--- config.mk ---
export PLATFORM = ihp-sg13g2
export DESIGN_NAME = instruction_issuer
export DESIGN_NICKNAME = d
export VERILOG_FILES = /design/src/rtl/instruction_issuer.sv
export SDC_FILE = /design/constraint.sdc
export NUM_CORES = 1
export LEC_CHECK = 0
export BUFFER_PORTS_ARGS = -buffer_cell sg13g2_buf_4
export CAP_MARGIN = 15
export CORE_MARGIN = 20
export CORE_UTILIZATION = 60
export DETAILED_ROUTE_END_ITERATION = 8
export PLACE_DENSITY = 0.83
export REMOVE_ABC_BUFFERS = 1
export SLEW_MARGIN = 30
export SYNTH_ARGS = -nofsm -noshare
export SYNTH_HDL_FRONTEND = slang
export SYNTH_SLANG_ARGS = --single-unit
--- constraint.sdc ---
create_clock -name CLK -period 2.2 [get_ports CLK]
set_clock_uncertainty 0.15 [all_clocks]
set_input_delay 0.11 -clock CLK [delete_from_list [all_inputs] [get_ports CLK]]
set_output_delay 0.11 -clock CLK [all_outputs]
set_load 0.01 [all_outputs]
--- src/rtl/instruction_issuer.sv ---
// Host-side front end: buffers host instruction words, issues one per cycle to the
// MasterController, and returns {read instruction, dataOut} for every read.
// Optional build macro ISSUER_STATS_EN adds issuedCount/readCount statistics outputs.
module instruction_issuer #(
    parameter int depth     = 2,
    parameter int W         = 8,
    parameter int FIFO_LOG2 = 3,
    parameter int READ_LAT  = 1,
    localparam int D         = 1 << depth,
    localparam int INS_W     = (2 > depth) ? 2 : depth,
    localparam int INS_D     = (D > W) ? D : W,
    localparam int INS_WIDTH = 4 + 2 + 2 * INS_W + INS_D
) (
    input  logic                   CLK,
    input  logic                   RST_N,
    input  logic                   insValid,
    input  logic [INS_WIDTH-1:0]   insData,
    output logic                   insReady,
    output logic [INS_WIDTH-1:0]   instruction,
    input  logic [W-1:0]           dataOut,
    output logic                   rdValid,
    output logic [INS_WIDTH+W-1:0] rdData,
    input  logic                   rdReady,
    output logic                   busy
`ifdef ISSUER_STATS_EN
    ,
    output logic [15:0]            issuedCount,
    output logic [15:0]            readCount
`endif
);

    // Both streams: a word transfers on a rising CLK edge where valid && ready are both
    // high; valid never depends on ready, and ready here depends only on registered counts.

    localparam int CW = FIFO_LOG2 + 1;
    localparam logic [CW-1:0] SLOTS = CW'(1 << FIFO_LOG2);
    localparam logic [CW:0] SLOTS_EXT = (CW + 1)'(1 << FIFO_LOG2);
    localparam logic [3:0] OP_READ = 4'b0011;

    typedef enum logic [1:0] {
        IDLE  = 2'd0,
        ISSUE = 2'd1,
        STALL = 2'd2
    } stateT;

    stateT state, stateNext;

    logic [INS_WIDTH-1:0] insMem [1 << FIFO_LOG2];
    logic [FIFO_LOG2-1:0] insWrPtr, insRdPtr;
    logic [CW-1:0]        insCount;
    logic                 insEmpty, insPush, insPop;
    logic [INS_WIDTH-1:0] insHead;
    logic                 headIsRead;

    logic [INS_WIDTH+W-1:0] resMem [1 << FIFO_LOG2];
    logic [FIFO_LOG2-1:0]   resWrPtr, resRdPtr;
    logic [CW-1:0]          resCount;
    logic                   resPush, resPop;

    logic [READ_LAT-1:0]  tagValid;
    logic [INS_WIDTH-1:0] tagIns [READ_LAT];
    logic [CW-1:0]        pendingReads;

    logic [CW:0] creditSum;
    logic        creditOk, doIssue, issueRead;

    assign insEmpty   = (insCount == '0);
    assign insReady   = (insCount != SLOTS);
    assign insPush    = insValid && insReady;
    assign insHead    = insMem[insRdPtr];
    assign headIsRead = (insHead[INS_WIDTH-1 -: 4] == OP_READ);

    // Credit counts reads already buffered plus reads still in flight, from registered state.
    assign creditSum = {1'b0, resCount} + {1'b0, pendingReads};
    assign creditOk  = (creditSum < SLOTS_EXT);

    assign doIssue   = !insEmpty && (state != STALL) && (!headIsRead || creditOk);
    assign issueRead = doIssue && headIsRead;
    assign insPop    = doIssue;

    assign rdValid = (resCount != '0);
    assign resPop  = rdValid && rdReady;
    assign resPush = tagValid[READ_LAT-1];
    assign rdData  = rdValid ? resMem[resRdPtr] : '0;
    assign busy    = (state != IDLE);

    always_comb begin
        stateNext = state;
        case (state)
            IDLE: begin
                if (!insEmpty) stateNext = (headIsRead && !creditOk) ? STALL : ISSUE;
            end
            ISSUE: begin
                if (!insEmpty && headIsRead && !creditOk)  stateNext = STALL;
                else if (insEmpty && pendingReads == '0)  stateNext = IDLE;
            end
            STALL: begin
                if (creditOk) stateNext = ISSUE;
            end
            default: stateNext = IDLE;
        endcase
    end

    always_ff @(posedge CLK or negedge RST_N) begin
        if (!RST_N) begin
            state        <= IDLE;
            instruction  <= '0;
            insWrPtr     <= '0;
            insRdPtr     <= '0;
            insCount     <= '0;
            resWrPtr     <= '0;
            resRdPtr     <= '0;
            resCount     <= '0;
            pendingReads <= '0;
        end else begin
            state       <= stateNext;
            instruction <= doIssue ? insHead : '0;
            if (insPush) insWrPtr <= insWrPtr + 1'b1;
            if (insPop)  insRdPtr <= insRdPtr + 1'b1;
            insCount <= insCount + CW'(insPush) - CW'(insPop);
            if (resPush) resWrPtr <= resWrPtr + 1'b1;
            if (resPop)  resRdPtr <= resRdPtr + 1'b1;
            resCount     <= resCount + CW'(resPush) - CW'(resPop);
            pendingReads <= pendingReads + CW'(issueRead) - CW'(resPush);
        end
    end

    // The tag pipeline runs alongside the instruction register; its last stage marks the
    // cycle in which dataOut belongs to that read.
    always_ff @(posedge CLK or negedge RST_N) begin
        if (!RST_N) begin
            tagValid <= '0;
            for (int k = 0; k < READ_LAT; k++) tagIns[k] <= '0;
        end else begin
            tagValid[0] <= issueRead;
            tagIns[0]   <= insHead;
            for (int k = 1; k < READ_LAT; k++) begin
                tagValid[k] <= tagValid[k-1];
                tagIns[k]   <= tagIns[k-1];
            end
        end
    end

    always_ff @(posedge CLK) begin
        if (insPush) insMem[insWrPtr] <= insData;
        if (resPush) resMem[resWrPtr] <= {tagIns[READ_LAT-1], dataOut};
    end

`ifdef ISSUER_STATS_EN
    always_ff @(posedge CLK or negedge RST_N) begin
        if (!RST_N) begin
            issuedCount <= '0;
            readCount   <= '0;
        end else begin
            issuedCount <= issuedCount + 16'(doIssue);
            readCount   <= readCount + 16'(issueRead);
        end
    end
`endif

endmodule

==> impl_metrics.py, run 1 <==
metrics = {
    "critical_path": {
        "reg2reg_slack_ps": 130,
        "cp_common_cell": "buf_1",
        "cp_data_arrival_time_ps": 2130,
        "critPathRequiredTime_ps": 2260,
        "crit_family": "simple AND/OR/NAND/NOR gates",
        "crit_slowest_cell": "dfrbpq_1",
        "criticalPathCategory": "flip-flop to flip-flop",
        "cp.buffers_inverters": 2,
        "end_kind": "flip-flop",
        "cpPeakStageDelay_ps": 330,
        "cp-start-kind": "flip-flop",
        "crit_start": "insRdPtr[0]$_DFFE_PN0P_",
        "timing.rr.start": "insRdPtr[0]$_DFFE_PN0P_",
        "rr_endpoint": "instruction[6]$_DFF_PN0_",
        "reg2reg_depth": 8,
        "critPathMaxFanout": 8,
        "crit_chain": "buf_1, mux4_1, mux2_1, nand2_2, or3_1, and2_2, buf_1, and2_1",
    },
    "worst_hold_path": {
        "min_from": "insMem[3][2]$_DFFE_PP_",
        "holdPathEnd": "insMem[3][2]$_DFFE_PP_",
        "hp-class": "flip-flop to flip-flop",
        "min_path_cells": 1,
    },
    "floorplanning": {
        "num_io_pins": 77,
        "die_area_um2": 77200,
        "core_um2": 55700,
        "die_w_um": 278,
        "rows": 62,
        "tap_cells": 0,
        "die_height_um": 278,
        "initial_core_util": 0.610,
    },
    "timing": {
        "period_needed_ps": 2070,
        "tightest_slew_ps": 582,
        "fmax_mhz": 484,
        "grt_setup_unrepaired": "no",
        "drv_fanout": 0,
        "drv_slew": 0,
        "holdWs_ps": 163,
        "slew_headroom": 0.768,
        "min_period_over_period": 0.940,
        "setup_viol": 0,
        "setup_tns_ps": 0,
        "hold_violations": 0,
    },
    "grt": {
        "grt-ovfl-total": 0,
        "grt_pass1_wl_um": 84000,
        "grt_max_degree": 9,
        "grt_pass1_vias": 11700,
        "grtUsageTotal": 0.0912,
        "antenna_found_initial": 0,
    },
    "drt": {
        "remaining_drc_errors": 0,
        "first_pass_iters": 4,
        "wl_per_cell_um": 30.7,
        "routed-via-count": 10500,
        "viasPerCell": 5.95,
        "drt_first_iter_violations": 439,
        "finalWirelength_um": 54200,
        "final_antenna_net_count": 0,
    },
    "synthesis": {
        "synth_comb_area_leader": "multiplexers",
        "synth_compound_area_frac": 0.0123,
        "synth_top_area_cell": "dfrbpq_1",
        "synth.distinct_cells": 35,
        "seq_area_frac_synth": 0.599,
        "synth-simple-area-share": 0.0434,
        "synth_common_cells": "dfrbpq_1 (415), mux2_1 (371), buf_1 (101)",
        "synth_xor_area_frac": 0.00898,
        "synth_area_um2": 34000,
        "muxShareOfSynthArea": 0.298,
        "avgSynthCellArea_um2": 27.2,
        "yosysMostFrequentCell": "dfrbpq_1",
        "synth_cells": 1250,
        "ys_ff_latch": 415,
        "ys.flop_type": "dfrbpq_1",
        "yosysWarningCount": 1,
        "synthTopCellsByArea": "dfrbpq_1 (60%), mux2_1 (20%), mux4_1 (9.9%)",
        "synth_top_area_frac": 0.599,
    },
    "placement": {
        "post-place-cells": 1667,
        "hpwl_um": 40300,
        "gp_congestion": 0.492,
        "placed_cell_area_um2": 37400,
        "io_buffers": 76,
    },
    "clock_network": {
        "root_buffer": "buf_8",
        "cts_tree": "built",
        "cts_buffer_depth": 3,
        "cts_setup_buffers": 0,
        "path_clk_slew_ps": 30,
        "numCtsBuffers": 61,
        "insertion_delay_ps": 340,
        "htree_levels": 3,
        "cts_sinks": 415,
    },
    "layout": {
        "drive_above_1_share": 0.0993,
        "instances_no_fill": 1762,
        "finalInstanceArea_um2": 40600,
        "nets": 1789,
        "area_growth_pct": 19.6,
        "antenna_cells": 0,
    },
    "power_and_ir_drop": {
        "power_density_nw_per_um2": 702,
        "power_uw": 28500,
        "p_leak_uw": 1.28,
        "ir_worst_vdd_mv": 16.3,
    },
    "run_status": {
        "status": "complete, no violations",
    },
    "run": {
        "cap_violations": 0,
    },
}
[registers in the layout, summed over array words and instances (netlist names)]
register	cells
insMem	144
instruction	18
resMem	208
resRdPtr	3
tagIns	18
insRdPtr	3
state	2
resCount	4
pendingReads	4
insCount	4
insWrPtr	3
resWrPtr	3
resPush	1
[cells in the final DEF (no fill, tap or decap), drive strengths merged, types with 5 or more instances in the layout]
master / n
inv: 8
dlygate4sd3: 29
nor2b: 7
nand2b: 29
nor4: 8
xnor2: 15
xor2: 6
dfrbpq: 415
nand3: 12
nor2: 12
mux4: 88
nand2: 38
o21ai: 10
and3: 6
or2: 5
mux2: 372
tiehi: 352
nor3: 8
a21oi: 30
and2: 23
buf: 272
[stage by stage]
step	worst slack, ps	util
2_1_floorplan	-609	-
3_3_place_gp	180	0.671
3_5_place_dp	88.6	0.671
4_1_cts	79.6	0.729
5_1_grt	28.1	0.730
6_report	132	0.730
[cell families after synthesis]
family	after synthesis
DFF	415
xor gates and xnor gates	21
and+or+nand+nor	161
AOI/OAI and AO/OA	44
other	1
buffers and inverters	148
muxes	460
[routing by layer]
metal | up-vias | track usage | part of all wire | wire length, um
Metal1 | 5586 | - | - | -
Metal2 | 4810 | 0.235 | 0.56 | 30500
Metal3 | 93 | 0.139 | 0.42 | 23000
Metal4 | 0 | 0.000838 | 0.014 | 741
Metal5 | - | 0 | 0 | 0
[worst max-delay path by stage]
stage	end	cells past startpoint	slack (ps)
6_report	instruction[6]$_DFF_PN0_	8	130
5_1_grt	instruction[6]$_DFF_PN0_	8	30
4_1_cts	instruction[3]$_DFF_PN0_	8	80
3_5_place_dp	instruction[3]$_DFF_PN0_	8	90
3_3_place_gp	instruction[4]$_DFF_PN0_	8	180
2_1_floorplan	insRdPtr[0]$_DFFE_PN0P_	6	-610
[cell type report]
type | instances | area [um2]
clock inverters | 1 | 5.44
fillers | 2052 | 15100
repair buffers | 236 | 2630
tie cells | 352 | 2550
flip-flops and latches | 415 | 20300
multi-input cells | 686 | 12300
inverters | 7 | 38.1
clock buffers | 65 | 2750
[repair_timing]
| item | CTS | global route |
|---|---|---|
| hold buffers | 29 | 0 |
| setup endpoints to repair | 4 | 7 |
| gates resized for setup | 1 | 1 |
| hold endpoints to repair | 224 | 0 |
[report_power, final]
part           switching, uW  total (uW)  internal, uW
Clock                   2120        6100          3970
Combinational           2520        7010          4490
Sequential              1320       15400         14100
No activity file was read; power rests on OpenSTA's default activity.
==> inputs of run 2 (changes only) <==
--- a/config.mk
+++ b/config.mk
@@ -7,6 +7,7 @@
 export LEC_CHECK = 0
 export BUFFER_PORTS_ARGS = -buffer_cell sg13g2_buf_4
 export CAP_MARGIN = 15
+export CORE_ASPECT_RATIO = 1.2
 export CORE_MARGIN = 20
 export CORE_UTILIZATION = 60
 export DETAILED_ROUTE_END_ITERATION = 8
==> constraint.sdc (replaced) <==
create_clock -name CLK -period 2.3 [get_ports CLK]
set_clock_uncertainty 0.15 [all_clocks]
set_input_delay 0.115 -clock CLK [delete_from_list [all_inputs] [get_ports CLK]]
set_output_delay 0.115 -clock CLK [all_outputs]
set_load 0.01 [all_outputs]
==> run 2 against run 1 <==
  * Routed wire length up 1.1%
  * Critical path type unchanged
  * Largest cell class unchanged
  * Sequential power down 5%
  * First-iteration DRC count up 11%
  * Critical path depth unchanged
==> impl_metrics.py, run 2 (synthesis results as in run 1) <==
metrics = {
    "run_status": {
        "status": "complete, no violations",
    },
    "timing": {
        "drv_slew": 0,
        "setup_viol": 0,
        "tightest_slew_ps": 562,
        "hold_violations": 0,
        "drv_fanout": 0,
        "setup_slack_ps": 195,
        "fmax_mhz": 475,
        "period_needed_ps": 2110,
        "grt_setup_unrepaired": "no",
        "slew_headroom": 0.776,
        "min_period_over_period": 0.915,
        "holdWs_ps": 164,
    },
    "grt": {
        "grt_max_degree": 9,
        "grt_pass1_wl_um": 84500,
        "grtUsageTotal": 0.0931,
        "grt-ovfl-total": 0,
        "antenna_found_initial": 0,
        "grt_pass1_vias": 11600,
    },
    "floorplanning": {
        "num_io_pins": 77,
        "die_height_um": 301,
        "rows": 68,
        "initial_core_util": 0.609,
        "die_area_um2": 77300,
        "core_um2": 55800,
        "die_w_um": 257,
        "tap_cells": 0,
    },
    "layout": {
        "mostFrequentLayoutCells": "dfrbpq_1 (415), mux2_1 (371), tiehi (352)",
        "final_util": 0.727,
        "mostFrequentLayoutCell": "dfrbpq_1",
        "instances_no_fill": 1753,
        "nets": 1780,
        "drive_above_1_share": 0.0947,
        "top_register": "resMem",
        "top_regs": "resMem x208, insMem x144",
        "antenna_cells": 0,
        "area_growth_pct": 19.4,
        "num-fill-cells": 2081,
        "largest_reg_flops": 208,
    },
    "placement": {
        "io_buffers": 76,
        "post-place-cells": 1658,
        "hpwl_um": 40300,
        "gp_congestion": 0.485,
        "dp_slack_ps": 204,
    },
    "clock_network": {
        "cts_buffer_depth": 3,
        "htree_levels": 3,
        "numCtsBuffers": 61,
        "insertion_delay_ps": 330,
        "cts_tree": "built",
        "cts_sinks": 415,
        "root_buffer": "buf_8",
        "path_clk_slew_ps": 30,
    },
    "drt": {
        "drt_first_iter_violations": 488,
        "wl_per_cell_um": 31.3,
        "remaining_drc_errors": 0,
        "metal3_length_um": 21800,
        "first_pass_iters": 4,
        "finalWirelength_um": 54800,
        "viasPerCell": 6.04,
        "final_antenna_net_count": 0,
        "routed-via-count": 10600,
        "metal4_length_um": 698,
        "wirelength_metal2_um": 32300,
    },
    "critical_path": {
        "end_kind": "flip-flop",
        "cp_data_arrival_time_ps": 2170,
        "cp_common_cell": "and2_1",
        "critPathMaxFanout": 8,
        "rr_endpoint": "instruction[5]$_DFF_PN0_",
        "reg2reg_depth": 8,
        "criticalPathCategory": "flip-flop to flip-flop",
        "cp-start-kind": "flip-flop",
        "timing.rr.start": "insRdPtr[0]$_DFFE_PN0P_",
        "reg2reg_slack_ps": 190,
        "crit_slowest_cell": "dfrbpq_1",
        "critPathRequiredTime_ps": 2360,
        "cpPeakStageDelay_ps": 290,
        "crit_chain": "buf_4, mux4_1, mux2_2, or2_1, or3_1, and2_1, buf_1, and2_1",
    },
    "power_and_ir_drop": {
        "power_density_nw_per_um2": 672,
        "ir_worst_vdd_mv": 7.09,
        "p_leak_uw": 1.29,
    },
    "worst_hold_path": {
        "holdPathEnd": "resMem[1][9]$_DFFE_PP_",
        "min_from": "resMem[1][9]$_DFFE_PP_",
        "min_path_cells": 1,
        "hp-class": "flip-flop to flip-flop",
    },
    "run": {
        "cap_violations": 0,
    },
}
-- run 2: changes by cell type in the layout (fill, tap and decap cells not counted), sizes merged --
cell | before | now
buf | 272 | 263
-- run 2: what timing repair did --
item	in CTS	in global routing
gates resized for setup	0	0
endpoints found under the hold margin	219	0
setup buffers	0	0
hold buffers	29	0
-- run 2: worst max-delay path by stage --
stage	startpoint	endpoint	slack (ps)
2_1_floorplan	insRdPtr[0]$_DFFE_PN0P_	insRdPtr[0]$_DFFE_PN0P_	-510
3_3_place_gp	insRdPtr[0]$_DFFE_PN0P_	instruction[4]$_DFF_PN0_	250
3_5_place_dp	insRdPtr[0]$_DFFE_PN0P_	instruction[1]$_DFF_PN0_	200
4_1_cts	insRdPtr[0]$_DFFE_PN0P_	instruction[5]$_DFF_PN0_	190
5_1_grt	insRdPtr[0]$_DFFE_PN0P_	instruction[5]$_DFF_PN0_	90
6_report	insRdPtr[0]$_DFFE_PN0P_	instruction[5]$_DFF_PN0_	190
-- run 2: worst max-delay path: cells and delay by family (launching register included) --
kind / cells / cell delay (ps)
and+or+nand+nor: 4 / 760
muxes: 2 / 400
buffers and inverters: 2 / 400
DFF: 1 / 290
-- run 2: layout make-up --
type                            instances  area, um2  area share
Tie cell                              352       2550      0.0630
Sequential cell                       415      20300       0.501
Multi-Input combinational cell        686      12300       0.303
Clock inverter                          1       5.44    0.000134
Inverter                                7       38.1    0.000940
Timing Repair Buffer                  227       2560      0.0632
Clock buffer                           65       2750      0.0679
-- run 2: stage by stage --
step	total power (uW)	cell area [um2]	setup TNS, ps
final	27200	40500	0
after global routing	28200	40500	0
after CTS	27300	40500	0
after detailed placement	21400	37300	0
after global placement	21200	37300	0
after floorplan	19800	35200	-17740
-- run 2: per-layer routing --
layer,global-route usage,vias to the layer above,share of wire
Metal5,0,-,0
Metal4,0.000562,0,0.013
Metal3,0.131,116,0.40
Metal2,0.254,4889,0.59
Metal1,-,5575,-
-- run 2: report_power, final --
group / switching, uW / internal (uW) / total (uW)
registers: 1260 / 13500 / 14700
clock network: 2010 / 3800 / 5820
logic: 2440 / 4270 / 6700
total: 5710 / 21500 / 27200
==> inputs of run 3 (changes only) <==
--- a/config.mk
+++ b/config.mk
@@ -5,13 +5,14 @@
 export SDC_FILE = /design/constraint.sdc
 export NUM_CORES = 1
 export LEC_CHECK = 0
+export ABC_AREA = 1
 export BUFFER_PORTS_ARGS = -buffer_cell sg13g2_buf_4
 export CAP_MARGIN = 15
 export CORE_ASPECT_RATIO = 1.2
 export CORE_MARGIN = 20
 export CORE_UTILIZATION = 60
 export DETAILED_ROUTE_END_ITERATION = 8
-export PLACE_DENSITY = 0.83
+export PLACE_DENSITY = 0.82
 export REMOVE_ABC_BUFFERS = 1
 export SLEW_MARGIN = 30
 export SYNTH_ARGS = -nofsm -noshare
==> run 3 against run 2 <==
  * Synthesized cell count is 64% higher
  * Critical path type is now flip-flop to output pin
  * Maximum frequency down 2.4%
  * Cell count rose by 51%
  * Sequential share of layout area down 1.3 points
  * Global-route usage grew 1.9 points
  * Clock power about the same
  * Die area is 1.1% higher
  * Routed wire length increased by 22%
==> impl_metrics.py, run 3 <==
metrics = {
    "grt": {
        "grt-ovfl-total": 0,
        "antenna_found_initial": 0,
        "grt_max_degree": 9,
        "grt_pass1_vias": 15600,
        "grtUsageTotal": 0.112,
        "grt_pass1_wl_um": 105000,
    },
    "floorplanning": {
        "die_w_um": 259,
        "tap_cells": 0,
        "rows": 68,
        "core_um2": 56000,
        "num_io_pins": 77,
        "die_area_um2": 78200,
        "initial_core_util": 0.614,
        "die_height_um": 302,
    },
    "layout": {
        "nets": 2674,
        "top_regs": "resMem x208, insMem x144",
        "final_util": 0.744,
        "multi_input_area_um2": 12000,
        "area_growth_pct": 21.2,
        "seq_area_um2": 20300,
        "largest_reg_flops": 208,
        "top_register": "resMem",
        "drive_above_1_share": 0.0714,
        "mostFrequentLayoutCell": "dfrbpq_1",
        "num-fill-cells": 2370,
        "antenna_cells": 0,
        "mostFrequentLayoutCells": "dfrbpq_1 (414), nand2_1 (365), tiehi (352)",
    },
    "timing": {
        "min_period_over_period": 0.938,
        "setup_viol": 0,
        "grt_setup_unrepaired": "no",
        "setup_tns_ps": 0,
        "setup_slack_ps": 144,
        "drv_slew": 0,
        "slew_headroom": 0.839,
        "holdWs_ps": 136,
        "hold_violations": 0,
        "fmax_mhz": 464,
        "drv_fanout": 0,
        "period_needed_ps": 2160,
        "tightest_slew_ps": 403,
    },
    "synthesis": {
        "yosysWarningCount": 1,
        "yosysMostFrequentCell": "dfrbpq_1",
        "avgSynthCellArea_um2": 16.7,
        "ys.flop_type": "dfrbpq_1",
        "ys_ff_latch": 415,
        "synth_common_cells": "dfrbpq_1 (415), nand2_1 (365), o21ai_1 (301)",
        "synthTopCellsByArea": "dfrbpq_1 (59%), o21ai_1 (7.9%), nand2_1 (7.7%)",
        "synth.distinct_cells": 33,
        "synth_top_area_frac": 0.591,
        "synth_area_um2": 34400,
        "synth_top_area_cell": "dfrbpq_1",
        "seq_area_frac_synth": 0.591,
        "synth_cells": 2056,
    },
    "critical_path": {
        "critPathRequiredTime_ps": 2040,
        "cp_common_cell": "buf_1",
        "cp.buffers_inverters": 5,
        "end_kind": "output pin",
        "criticalPathCategory": "flip-flop to output pin",
        "cp_data_arrival_time_ps": 1890,
        "cpPeakStageDelay_ps": 270,
        "path_depth": 9,
        "crit_family": "buffers and inverters",
        "critPathMaxFanout": 8,
        "crit_chain": "buf_1, buf_1, buf_1, buf_2, nand2b_1, nand3_1, nand3_1, and3_1, buf_4",
        "crit_slowest_cell": "dfrbpq_1",
        "reg2reg_depth": 16,
        "cp-start-kind": "flip-flop",
    },
    "power_and_ir_drop": {
        "power_uw": 26400,
        "ir_worst_vdd_mv": 14.4,
        "p_leak_uw": 1.19,
        "power_density_nw_per_um2": 633,
    },
    "drt": {
        "metal4_length_um": 3870,
        "finalWirelength_um": 66900,
        "wirelength_metal2_um": 36800,
        "viasPerCell": 5.98,
        "routed-via-count": 15800,
        "metal3_length_um": 26200,
        "final_antenna_net_count": 0,
        "drt_first_iter_violations": 967,
        "wl_per_cell_um": 25.3,
        "first_pass_iters": 5,
        "remaining_drc_errors": 0,
    },
    "worst_hold_path": {
        "hp-class": "flip-flop to flip-flop",
        "min_path_cells": 2,
    },
    "run_status": {
        "status": "complete, no violations",
    },
    "placement": {
        "dp_slack_ps": 142,
        "gp_congestion": 0.483,
        "hpwl_um": 49600,
        "io_buffers": 76,
    },
    "clock_network": {
        "cts_buffer_depth": 3,
        "cts_sinks": 415,
        "htree_levels": 3,
        "root_buffer": "buf_8",
        "numCtsBuffers": 61,
        "cts_tree": "built",
        "insertion_delay_ps": 340,
        "path_clk_slew_ps": 30,
    },
    "run": {
        "cap_violations": 0,
    },
}
==> run 3: changes by cell type after synthesis, sizes merged, moves of 39 or more <==
cell    change
nand3     +126
mux4       -88
mux2      -372
a22oi      +39
a21oi     +118
nand2b     +84
o21ai     +291
nor2      +111
inv       +118
nand2     +337
==> run 3: cell families after synthesis <==
logic type,share of synthesized area
AOI/OAI and AO/OA,0.142
xor gates and xnor gates,0.0110
buffers and inverters,0.0584
DFF,0.591
other,0.000211
and+or+nand+nor,0.197
==> run 3: final timing paths <==
kind | start | slack, ps | end
setup / recovery | resRdPtr[0]$_DFFE_PN0P_ | 140 | rdData[19]
hold / removal | resMem[0][5]$_DFFE_PP_ | 140 | resMem[0][5]$_DFFE_PP_
setup reg to reg | insRdPtr[0]$_DFFE_PN0P_ | 230 | insCount[3]$_DFF_PN0_
hold reg to reg | resMem[0][5]$_DFFE_PP_ | 140 | resMem[0][5]$_DFFE_PP_
max in group asynchronous | RST_N | 1100 | instruction[8]$_DFF_PN0_
min in group asynchronous | RST_N | 230 | state[0]$_DFFE_PN0P_
==> run 3: layer usage <==
metal / global-route usage / part of all wire / up-vias
Metal5: 0 / 0.00087 / -
Metal4: 0.00362 / 0.058 / 9
Metal3: 0.157 / 0.39 / 567
Metal2: 0.301 / 0.55 / 7242
Metal1: - / - / 8000
==> run 3: worst reg2reg max path, stage delays in order (launching register included) <==
cell and delay [ps]:
dfrbpq_2 260, buf_2 180, buf_2 140, nor2_1 50
nor3_1 150, nor3_1 80, nor2_1 100, nor2_1 70
nand3_1 70, nand3_1 150, nor2_1 130, nand2_1 120
nand2_2 70, nand3_1 110, nand2_1 50, nand2_1 50
nand2_1 30
==> run 3: what timing repair did <==
| item | CTS | global route |
|---|---|---|
| gates resized for setup | 0 | 4 |
| setup buffers | 0 | 1 |
| hold endpoints to repair | 224 | 0 |
| endpoints found under the setup margin | 0 | 6 |
| hold buffers | 29 | 0 |
==> run 3: power breakdown <==
part           internal [uW]  switching [uW]
registers              12700             838
clock network           3800            2030
logic                   2780            4190
==> run 3: area by class of cell <==
class / instances / share of cell area
timing repair buffer: 321 / 0.0782
inverter: 125 / 0.0173
tie: 352 / 0.0613
multi-input combinational: 1368 / 0.289
clock inverter: 1 / 0.000131
sequential: 415 / 0.488
clock buffer: 65 / 0.0661
==> run 3: per-stage QoR <==
step / instances / cell area (um2)
3_3_place_gp: 2551 / 38400
2_1_floorplan: 2260 / 35700
6_report: 2647 / 41700
5_1_grt: 2647 / 41700
4_1_cts: 2646 / 41600
3_5_place_dp: 2551 / 38400
